`src/rtl/ram_arb2.sv`:
```
// Two-master round-robin arbiter onto a split read/write sram port; grant is same-cycle, read data returns 1 cycle later.
// Loser waits with req held (no queuing). Optional ownership lock enabled with `define ARB_LOCK_EN.
module ram_arb2 #(
  parameter int BUS_WIDTH  = 32,
  parameter int DATA_WIDTH = 32
) (
  input  logic                    clk,
  input  logic                    resetn,
  input  logic                    m0_req,
  input  logic                    m0_we,
  input  logic [BUS_WIDTH-1:0]    m0_addr,
  input  logic [DATA_WIDTH-1:0]   m0_wdata,
  input  logic [DATA_WIDTH/8-1:0] m0_wstrb,
  input  logic                    m0_lock,
  output logic                    m0_gnt,
  output logic                    m0_rvalid,
  output logic [DATA_WIDTH-1:0]   m0_rdata,
  input  logic                    m1_req,
  input  logic                    m1_we,
  input  logic [BUS_WIDTH-1:0]    m1_addr,
  input  logic [DATA_WIDTH-1:0]   m1_wdata,
  input  logic [DATA_WIDTH/8-1:0] m1_wstrb,
  input  logic                    m1_lock,
  output logic                    m1_gnt,
  output logic                    m1_rvalid,
  output logic [DATA_WIDTH-1:0]   m1_rdata,
  output logic [BUS_WIDTH-1:0]    s_ram_raddr,
  output logic                    s_ram_ren,
  output logic [BUS_WIDTH-1:0]    s_ram_waddr,
  output logic [DATA_WIDTH-1:0]   s_ram_wdata,
  output logic [DATA_WIDTH/8-1:0] s_ram_wen,
  input  logic [DATA_WIDTH-1:0]   s_ram_rdata
);

  logic last_owner_q, last_owner_d;
  logic rd_pend_q, rd_pend_d;
  logic rd_owner_q, rd_owner_d;
  logic elig0, elig1;
  logic any_gnt, sel, sel_we;

`ifdef ARB_LOCK_EN
  logic lock_vld_q, lock_vld_d;
  logic lock_owner_q, lock_owner_d;
`else
  logic unused_lock;
  assign unused_lock = m0_lock | m1_lock;
`endif

  always_comb begin
    elig0 = m0_req;
    elig1 = m1_req;
`ifdef ARB_LOCK_EN
    if (lock_vld_q) begin
      elig0 = m0_req && !lock_owner_q;
      elig1 = m1_req && lock_owner_q;
    end
`endif
    m0_gnt = 1'b0;
    m1_gnt = 1'b0;
    // Grants are forced low while reset is held so nothing reaches the sram.
    if (resetn) begin
      if (elig0 && elig1) begin
        m0_gnt = last_owner_q;
        m1_gnt = !last_owner_q;
      end else begin
        m0_gnt = elig0;
        m1_gnt = elig1;
      end
    end
    any_gnt = m0_gnt | m1_gnt;
    sel     = m1_gnt;
    sel_we  = sel ? m1_we : m0_we;

    s_ram_ren   = 1'b0;
    s_ram_raddr = '0;
    s_ram_wen   = '0;
    s_ram_waddr = '0;
    s_ram_wdata = '0;
    if (any_gnt) begin
      if (sel_we) begin
        s_ram_wen   = sel ? m1_wstrb : m0_wstrb;
        s_ram_waddr = sel ? m1_addr  : m0_addr;
        s_ram_wdata = sel ? m1_wdata : m0_wdata;
      end else begin
        s_ram_ren   = 1'b1;
        s_ram_raddr = sel ? m1_addr : m0_addr;
      end
    end

    last_owner_d = any_gnt ? sel : last_owner_q;
    rd_pend_d    = any_gnt && !sel_we;
    rd_owner_d   = (any_gnt && !sel_we) ? sel : rd_owner_q;
`ifdef ARB_LOCK_EN
    lock_vld_d   = lock_vld_q;
    lock_owner_d = lock_owner_q;
    if (any_gnt) begin
      lock_vld_d   = sel ? m1_lock : m0_lock;
      lock_owner_d = sel;
    end
`endif
  end

  always_ff @(posedge clk or negedge resetn) begin
    if (!resetn) begin
      last_owner_q <= 1'b1;
      rd_pend_q    <= 1'b0;
      rd_owner_q   <= 1'b0;
    end else begin
      last_owner_q <= last_owner_d;
      rd_pend_q    <= rd_pend_d;
      rd_owner_q   <= rd_owner_d;
    end
  end

`ifdef ARB_LOCK_EN
  always_ff @(posedge clk or negedge resetn) begin
    if (!resetn) begin
      lock_vld_q   <= 1'b0;
      lock_owner_q <= 1'b0;
    end else begin
      lock_vld_q   <= lock_vld_d;
      lock_owner_q <= lock_owner_d;
    end
  end
`endif

  assign m0_rvalid = rd_pend_q && !rd_owner_q;
  assign m1_rvalid = rd_pend_q && rd_owner_q;
  assign m0_rdata  = m0_rvalid ? s_ram_rdata : '0;
  assign m1_rdata  = m1_rvalid ? s_ram_rdata : '0;

endmodule
```
`config.mk`:
```
export PLATFORM = ihp-sg13g2
export DESIGN_NAME = ram_arb2
export DESIGN_NICKNAME = d
export VERILOG_FILES = /design/src/rtl/ram_arb2.sv
export SDC_FILE = /design/constraint.sdc
export NUM_CORES = 1
export LEC_CHECK = 0
export BUFFER_PORTS_ARGS = -buffer_cell sg13g2_buf_2
export CAP_MARGIN = 25
export CELL_PAD_IN_SITES_DETAIL_PLACEMENT = 1
export CELL_PAD_IN_SITES_GLOBAL_PLACEMENT = 2
export CORE_ASPECT_RATIO = 0.75
export CORE_MARGIN = 25
export CORE_UTILIZATION = 16
export CTS_BUF_LIST = sg13g2_buf_2 sg13g2_buf_4 sg13g2_buf_8
export CTS_CLUSTER_DIAMETER = 200
export CTS_CLUSTER_SIZE = 4
export DETAILED_ROUTE_END_ITERATION = 8
export PLACE_DENSITY_LB_ADDON = 0.1
export SYNTH_ARGS = -nofsm -noshare
export SYNTH_HDL_FRONTEND = slang
export SYNTH_SLANG_ARGS = --single-unit
export TNS_END_PERCENT = 20
```
`constraint.sdc`:
```
create_clock -name clk -period 1.01 [get_ports clk]
set_input_delay 0.101 -clock clk [delete_from_list [all_inputs] [get_ports clk]]
set_output_delay 0.101 -clock clk [all_outputs]
set_load 0.01 [all_outputs]
```
==> results of run 1 <==
[final timing paths]
check	depth (start not counted)	end	slack, ns
min reg2reg	2	last_owner_q$_DFFE_PN1P_	0.32
max in group asynchronous	2	last_owner_q$_DFFE_PN1P_	0.68
min in group clk	3	rd_owner_q$_DFFE_PN0P_	0.23
max reg2reg	6	rd_pend_q$_DFF_PN0_	0.07
min	1	rd_owner_q$_DFFE_PN0P_	0.18
max	7	s_ram_waddr[31]	-0.27
[cell usage after synthesis]
cell,count
nand3_1,69
a221oi_1,68
o21ai_1,68
and2_1,67
a22oi_1,33
buf_2,32
buf_1,22
buf_4,13
buf_8,5
dfrbpq_1,3
nand2_1,3
inv_1,2
nand3b_1,2
nor2_1,2
nor2b_1,2
a21o_1,1
nand2b_1,1
nor3_1,1
or3_1,1
[worst register-to-register path, stage delays in order, from the launching register on]
cell	delay (ns)
dfrbpq_2	0.19
nand2b_2	0.10
buf_4	0.12
nand3b_1	0.13
buf_8	0.12
buf_8	0.09
nand2_1	0.05
[cell type report]
class | count | area, sq um | area share
repair buffers | 496 | 5501 | 0.6064
clock inverters | 1 | 5.443 | 0.0006000
clock buffers | 3 | 70.76 | 0.007800
multi-input cells | 318 | 3335 | 0.3676
inverters | 2 | 10.89 | 0.001200
flip-flops and latches | 3 | 148.8 | 0.01640
[through the flow]
stage,power [mW],hold WS [ns],setup slack [ns],setup TNS (ns)
finish,2.258,0.1842,-0.2674,-18.66
global route,2.417,0.1788,-0.3355,-27.87
CTS,2.228,0.1735,-0.2665,-21.17
detailed placement,1.875,0.2960,-0.1678,-12.09
global placement,1.855,0.2953,-0.1831,-12.15
floorplan,0.8514,0.1980,0.03868,0
[logic make-up after synthesis]
group,count (synthesis),synth area share
compound gates,170,0.4664
simple gates,148,0.3176
flops,3,0.03471
buf+inv,74,0.1813
[state kept, by name (all words and copies together), names as in the netlist]
register	cells
last_owner_q	1
rd_owner_q	1
rd_pend_q	1
[what timing repair did]
action	CTS	global route
hold endpoints to repair	0	0
gates resized for setup	25	16
pin swaps	14	16
setup buffers	7	2
endpoints found under the setup margin	125	128
hold buffers	0	0
[power breakdown]
part | switching (mW) | total (mW) | internal (mW)
clock network | 0.0603 | 0.281 | 0.220
logic | 0.840 | 1.78 | 0.941
registers | 0.0105 | 0.196 | 0.185
[cells in the final DEF, fill, tap and decap left out, types with 9 or more instances in the layout]
| cell | count |
|---|---|
| buf_4 | 24 |
| nand3_1 | 69 |
| buf_8 | 46 |
| a221oi_1 | 68 |
| o21ai_1 | 68 |
| a22oi_1 | 33 |
| buf_2 | 376 |
| buf_16 | 9 |
| buf_1 | 44 |
| and2_1 | 66 |
[routing by layer]
layer	part of all wire	GRT usage	wire length, um	up-vias
Metal3	0.45	0.1444	14550	60
Metal5	0	0	0	-
Metal2	0.54	0.2137	17310	2370
Metal1	-	-	-	2397
Metal4	0.014	0.002303	436	0
==> results.ini, run 1 <==
[outcome]
outcome = finished with violations
violations = setup timing

[setup_path]
slowest_stage = a221oi_1
path_max_fanout = 8
endpoint_kind = output port
worstPathRequired_ns = 0.91
crit_path_max_incr_delay_ns = 0.21
worstReg2RegStart = last_owner_q$_DFFE_PN1P_
crit_chain = and2_1 -> nand3b_1 -> buf_4 -> buf_16 -> buf_16 -> a221oi_1 -> buf_2
cp_common_cell = buf_16
worstSetupPathType = reg -> out
path_buf_inv = 4
critPathArrivalTime_ns = 1.18
crit_start = last_owner_q$_DFFE_PN1P_
cp_top_family = buffers and inverters
start_kind = flop

[final_layout]
nets = 1000
diodes = 0
final_core_util = 0.3561
final_cells = 823
area_growth_pct = 114.2
fin_area_sq_um = 9072
drive_above_1_share = 0.5589
fillers = 1999

[drt]
wl_per_cell_um = 39.23
drt_first_iter_violations = 247
drcViolationCount = 0
ant_nets = 0
drt_first_pass_iters = 4
wl_mm = 32.29
vias_per_cell = 5.865
num_vias = 4827

[global_route]
antenna_found_initial = 0
grt_pass1_wl_mm = 45.14
grtUsageTotal = 0.08813
overflow = 0
grt_start_max_net_pins = 9
grt_pass1_vias = 5293

[yosys]
synthCells = 395
synth_area_leaders = a221oi_1, nand3_1, o21ai_1, and2_1, a22oi_1
syn-mean-instance-area_sq_um = 10.72
yosys.area.top_type = a221oi_1
yosysTopAreaCellShare = 0.2331
synth_nets = 571
yosys_register_bits = 3
ys_warn_count = 1
synth_cell_types = 19
syn_area_sq_um = 4235
yosysSeqAreaShare = 0.03471

[sta]
setup-violations-final = 101
hold_viol = 0
finClkSkew_ns = 0.001417
slew_headroom = 0.9201
setup_ws_ns = -0.2674
slew_violations = 0
drv_fanout = 0
rsz0062_at_grt = true
tightest_slew_ns = 0.2003
fmax_mhz = 782.8
final.period_utilization = 1.265
period_needed_ns = 1.277

[clocking]
cts_made_buffers = 3
clock_latency_ns = 0.12
tritoncts = done
clockBufferDepth = 2
cts_root_buf = buf_8
clkTransAtPathRegs_ns = 0.02
cts_sinks = 3
htree_levels = 1

[placed_design]
placed_area_sq_um = 8613
place_hpwl_mm = 28.64
gp_congestion = 0.6136
port_buffers = 342
dp.cells = 810

[power]
p_per_area_nw_per_um2 = 248.9
ir_drop_mv = 3.957
p_leak_nw = 1028

[die]
die_w_um = 237.9
taps = 0
dieArea_sq_um = 45400
fp.dieH_um = 190.9
num_rows = 36
initial_core_util = 0.1662
io_pins = 345
core_area_sq_um = 25470

[min_path]
hold_class = in -> async

[run]
drv_cap = 0

Power figures use the tool's default switching activity.
==> run 2, diff against run 1 <==
--- a/config.mk
+++ b/config.mk
@@ -16,6 +16,7 @@
 export CTS_CLUSTER_DIAMETER = 200
 export CTS_CLUSTER_SIZE = 4
 export DETAILED_ROUTE_END_ITERATION = 8
+export HOLD_SLACK_MARGIN = 0.1
 export PLACE_DENSITY_LB_ADDON = 0.1
 export SYNTH_ARGS = -nofsm -noshare
 export SYNTH_HDL_FRONTEND = slang
==> constraint.sdc (replaced) <==
create_clock -name clk -period 1.01 [get_ports clk]
set_input_delay 0.202 -clock clk [delete_from_list [all_inputs] [get_ports clk]]
set_output_delay 0.202 -clock clk [all_outputs]
set_load 0.01 [all_outputs]
==> results.ini, run 2 (synthesis gave the netlist of run 1 again) <==
[final_layout]
fillers = 1993  ; -0.30%
layout_commonest_cell = buf_2
seq_area_sq_um = 150.6  ; +1.2%
diodes = 0  ; unchanged
final_cell_mix = buf_2, nand3_1, o21ai_1, a221oi_1, and2_1
drive_above_1_share = 0.5549  ; -0.004031
top_regs = last_owner_q: 1 flops, rd_owner_q: 1 flops, rd_pend_q: 1 flops
area_growth_pct = 130.3
multi_input_area_sq_um = 3342  ; +0.22%
nets = 1024  ; +2.4%

[setup_path]
path_max_fanout = 5  ; -3
cp_common_cell = buf_8
endpoint_kind = output port
cp_top_family = buffers and inverters
critPathArrivalTime_ns = 1.16  ; -0.02 ns
worstSetupPathType = reg -> out
start_kind = flop
worstPathRequired_ns = 0.81  ; -0.10 ns
crit_chain = buf_1 -> nor2b_2 -> buf_8 -> buf_16 -> buf_8 -> o21ai_1 -> a221oi_1 -> buf_2
path_buf_inv = 5  ; +1
crit_path_max_incr_delay_ns = 0.20  ; about the same
slowest_stage = a221oi_1

[sta]
final.period_utilization = 1.345  ; +0.08057
hold_viol = 0  ; unchanged
slew_headroom = 0.9246  ; +0.004507
period_needed_ns = 1.359  ; +0.08137 ns
finClkSkew_ns = 0.0002316  ; -0.001185 ns
tightest_slew_ns = 0.1890  ; -0.01130 ns
setup_ws_ns = -0.3488  ; -0.08137 ns
rsz0062_at_grt = true
setup_tns_ns = -29.59  ; -10.93 ns
fmax_mhz = 735.9  ; -6.0%
slew_violations = 0  ; unchanged
drv_fanout = 0  ; unchanged
setup-violations-final = 111  ; +9.9%

[placed_design]
pre_cts_slack_ns = -0.3273  ; -0.1595 ns
place_hpwl_mm = 28.42  ; -0.76%
gp_congestion = 0.6022  ; -1.9%
port_buffers = 342  ; unchanged

[global_route]
overflow = 0  ; unchanged
grt_start_max_net_pins = 9  ; unchanged
grtUsageTotal = 0.08731  ; -0.0008184
antenna_found_initial = 0  ; unchanged
grt_pass1_vias = 5313  ; +0.38%
grt_pass1_wl_mm = 44.56  ; -1.3%

[drt]
vias_per_cell = 5.844  ; -0.36%
drcViolationCount = 0  ; unchanged
wl_per_cell_um = 38.15  ; -2.8%
wl_mm = 32.32  ; about the same
ant_nets = 0  ; unchanged
num_vias = 4950  ; +2.5%
drt_first_iter_violations = 353  ; +43%
drt_first_pass_iters = 4  ; unchanged

[die]
dieArea_sq_um = 45400  ; unchanged
core_area_sq_um = 25470  ; unchanged
fp.dieH_um = 190.9  ; unchanged
io_pins = 345  ; unchanged
num_rows = 36  ; unchanged
initial_core_util = 0.1662  ; unchanged
taps = 0  ; unchanged
die_w_um = 237.9  ; unchanged

[run]
drv_cap = 0  ; unchanged

[clocking]
postCtsHoldBufs = 0  ; unchanged
clkTransAtPathRegs_ns = 0.02  ; about the same
clockBufferDepth = 2  ; unchanged
cts_made_buffers = 3  ; unchanged
cts_root_buf = buf_8
cts_sinks = 3  ; unchanged
clock_latency_ns = 0.12  ; about the same
tritoncts = done
htree_levels = 1  ; unchanged

[power]
p_per_area_nw_per_um2 = 254.2  ; +2.1%
ir_drop_mv = 1.887  ; -52%
p_leak_nw = 992.1  ; -3.5%

[min_path]
hold_class = reg -> reg

[outcome]
violations = setup timing
outcome = finished with violations

[run 2: cell count changes in the layout (fill, tap and decap cells not counted)]
cell	delta
buf_8	+6
buf_2	-10
nor2_2	+1
dfrbpq_1	-1
buf_16	+11
dfrbpq_2	+1
nand2_1	-1
buf_1	+17
nor2_1	-1
nand2_2	+1
[run 2: metrics by stage]
step | util | cell area [sq um] | std cells | power, mW | hold slack (ns)
6_report | 0.3829 | 9754 | 847 | 2.479 | 0.3401
3_3_place_gp | 0.3442 | 8769 | 824 | 1.866 | 0.3131
4_1_cts | 0.3690 | 9400 | 838 | 2.363 | 0.3405
2_1_floorplan | - | 4336 | 395 | 0.8781 | 0.2799
3_5_place_dp | 0.3442 | 8769 | 824 | 1.893 | 0.3287
5_1_grt | 0.3829 | 9754 | 847 | 2.631 | 0.3555
[run 2: what timing repair did]
item                                    4_1_cts  5_1_grt
pin swaps                                    81       62
resized for setup                            52       20
hold endpoints to repair                      0        0
setup buffers                                10        9
endpoints found under the setup margin      149      133
[run 2: layer usage]
metal	part of all wire	global-route usage	wire [um]
Metal5	0.00037	0	12
Metal4	0.022	0.002879	709
Metal3	0.43	0.1360	13910
Metal2	0.55	0.2204	17680
[run 2: power breakdown]
| group | internal [mW] | switching [mW] |
|---|---|---|
| logic | 1.12 | 0.876 |
| registers | 0.188 | 0.0108 |
| clock network | 0.220 | 0.0592 |
[run 2: cell type report]
| class | count | area share |
|---|---|---|
| Sequential cell | 3 | 0.01544 |
| Multi-Input combinational cell | 318 | 0.3426 |
| Clock buffer | 3 | 0.007254 |
| Inverter | 2 | 0.001116 |
| Clock inverter | 1 | 0.0005580 |
| Timing Repair Buffer | 520 | 0.6330 |
[run 2: final timing paths]
path,start,end,slack (ns),depth (start not counted)
hold reg to reg,rd_owner_q$_DFFE_PN0P_,rd_owner_q$_DFFE_PN0P_,0.34,1
min in group asynchronous,resetn,rd_owner_q$_DFFE_PN0P_,0.40,2
setup / recovery,last_owner_q$_DFFE_PN1P_,s_ram_wdata[21],-0.35,8
setup reg to reg,last_owner_q$_DFFE_PN1P_,rd_pend_q$_DFF_PN0_,0.03,7
max in group asynchronous,resetn,rd_pend_q$_DFF_PN0_,0.59,2
hold / removal,rd_owner_q$_DFFE_PN0P_,rd_owner_q$_DFFE_PN0P_,0.34,1
==> run 3, diff against run 2 <==
--- a/config.mk
+++ b/config.mk
@@ -21,4 +21,3 @@
 export SYNTH_ARGS = -nofsm -noshare
 export SYNTH_HDL_FRONTEND = slang
 export SYNTH_SLANG_ARGS = --single-unit
-export TNS_END_PERCENT = 20
==> results.ini, run 3 (synthesis gave the netlist of run 1 again) <==
[outcome]
outcome = finished with violations
violations = setup timing

[clocking]
cts_sinks = 3  ; unchanged
tritoncts = done
cts_made_buffers = 3  ; unchanged
postCtsHoldBufs = 0  ; unchanged
clock_latency_ns = 0.12  ; about the same
clkTransAtPathRegs_ns = 0.02  ; about the same
clockBufferDepth = 2  ; unchanged
cts_root_buf = buf_8
htree_levels = 1  ; unchanged

[power]
p_per_area_nw_per_um2 = 249.2  ; -1.9%
p_leak_nw = 995.7  ; +0.36%
ir_drop_mv = 3.916  ; +110%

[drt]
drcViolationCount = 0  ; unchanged
drt_first_iter_violations = 287  ; -19%
wl_mm = 33.37  ; +3.3%
vias_per_cell = 5.699  ; -2.5%
wl_per_cell_um = 38.80  ; +1.7%
drt_first_pass_iters = 4  ; unchanged
num_vias = 4901  ; -0.99%
ant_nets = 0  ; unchanged

[final_layout]
nets = 1037  ; +1.3%
seq_area_sq_um = 150.6  ; unchanged
final_cell_mix = buf_2, buf_1, nand3_1, o21ai_1, a221oi_1
final_cells = 860  ; +1.5%
multi_input_area_sq_um = 3349  ; +0.22%
top_regs = last_owner_q: 1 flops, rd_owner_q: 1 flops, rd_pend_q: 1 flops
fillers = 1979  ; -0.70%
drive_above_1_share = 0.5535  ; -0.001411
area_growth_pct = 129.6
layout_commonest_cell = buf_2
diodes = 0  ; unchanged

[die]
fp.dieH_um = 190.9  ; unchanged
initial_core_util = 0.1662  ; unchanged
num_rows = 36  ; unchanged
taps = 0  ; unchanged
die_w_um = 237.9  ; unchanged
core_area_sq_um = 25470  ; unchanged
io_pins = 345  ; unchanged
dieArea_sq_um = 45400  ; unchanged

[global_route]
gr-usage-metal2 = 0.2224  ; +0.002016
grt_pass1_vias = 5413  ; +1.9%
grt_use_metal3 = 0.1482  ; +0.01215
grt_pass1_wl_mm = 46.01  ; +3.2%
grt.busiest_layer = Metal2
grtUsageTotal = 0.09063  ; +0.003315
grt_start_max_net_pins = 9  ; unchanged
overflow = 0  ; unchanged
grt_util_metal4 = 0.0002879  ; -0.002591
antenna_found_initial = 0  ; unchanged

[placed_design]
gp_congestion = 0.6411  ; +6.5%
pre_cts_slack_ns = -0.4526  ; -0.1253 ns
port_buffers = 342  ; unchanged
dp.cells = 832  ; +0.97%
place_hpwl_mm = 29.58  ; +4.1%

[sta]
rsz0062_at_grt = true
slew_headroom = 0.9253  ; about the same
final.period_utilization = 1.361  ; +0.01573
setup_ws_ns = -0.3647  ; -0.01589 ns
holdWs_ns = 0.3887  ; +0.04855 ns
period_needed_ns = 1.375  ; +0.01589 ns
drv_fanout = 0  ; unchanged
finClkSkew_ns = 0.0009177  ; +0.0006861 ns
tightest_slew_ns = 0.1874  ; -0.001642 ns
slew_violations = 0  ; unchanged
hold_viol = 0  ; unchanged
fmax_mhz = 727.4  ; -1.2%
setup-violations-final = 101  ; -9.0%

[setup_path]
endpoint_kind = output port
worstSetupPathType = reg -> out
worstPathRequired_ns = 0.81  ; about the same
path_max_fanout = 8  ; +3
critPathArrivalTime_ns = 1.17  ; about the same
start_kind = flop

[min_path]
hold_class = in -> reg

[run]
drv_cap = 0  ; unchanged

-- run 3: changes by cell type in the layout (fill, tap and decap cells not counted), sizes merged --
cell and change:
buf +13
-- run 3: routing by layer --
layer,wire length [um],vias to the layer above,part of all wire
Metal5,77,-,0.0023
Metal4,397,2,0.012
Metal3,14980,72,0.45
Metal2,17910,2357,0.54
Metal1,-,2470,-
-- run 3: repair_timing --
action,in CTS,in global routing
setup endpoints to repair,162,163
gates resized for setup,56,44
pin swaps,33,60
setup buffers,20,6
-- run 3: area by class of cell --
type,instances,area share
Clock buffer,3,0.007277
Multi-Input combinational cell,318,0.3445
Sequential cell,3,0.01549
Inverter,2,0.001120
Timing Repair Buffer,533,0.6311
Clock inverter,1,0.0005598
-- run 3: path summary, 6_finish.rpt --
kind                                           from                      to  slack [ns]  depth (start not counted)
max                        last_owner_q$_DFFE_PN1P_         s_ram_waddr[14]       -0.36                          7
min                                           m1_we  rd_owner_q$_DFFE_PN0P_        0.39                          4
max reg2reg                last_owner_q$_DFFE_PN1P_  rd_owner_q$_DFFE_PN0P_        0.05                          6
min reg2reg                  rd_owner_q$_DFFE_PN0P_  rd_owner_q$_DFFE_PN0P_        0.40                          2
max in group asynchronous                    resetn     rd_pend_q$_DFF_PN0_        0.50                          3
min in group asynchronous                    resetn  rd_owner_q$_DFFE_PN0P_        0.48                          3
-- run 3: critical path, cell delays in order (launching register included) --
cell and delay [ns]:
dfrbpq_2 0.19, and2_1 0.08, nand3b_1 0.12, buf_4 0.11
buf_2 0.10, buf_4 0.11, a221oi_1 0.21, buf_2 0.14
-- run 3: metrics by stage --
step,TNS [ns],instance area [sq um],total power [mW],utilization
after CTS,-29.68,9299,2.309,0.3650
after floorplan,-1.802,4445,0.8999,-
after detailed placement,-31.97,8642,1.838,0.3392
after global placement,-28.62,8627,1.810,0.3387
final,-29.00,9723,2.423,0.3817
after global routing,-36.92,9723,2.576,0.3817
-- run 3: power by group --
part | switching [mW] | internal (mW)
registers | 0.00935 | 0.188
logic | 0.880 | 1.07
clock network | 0.0568 | 0.220
total | 0.946 | 1.48
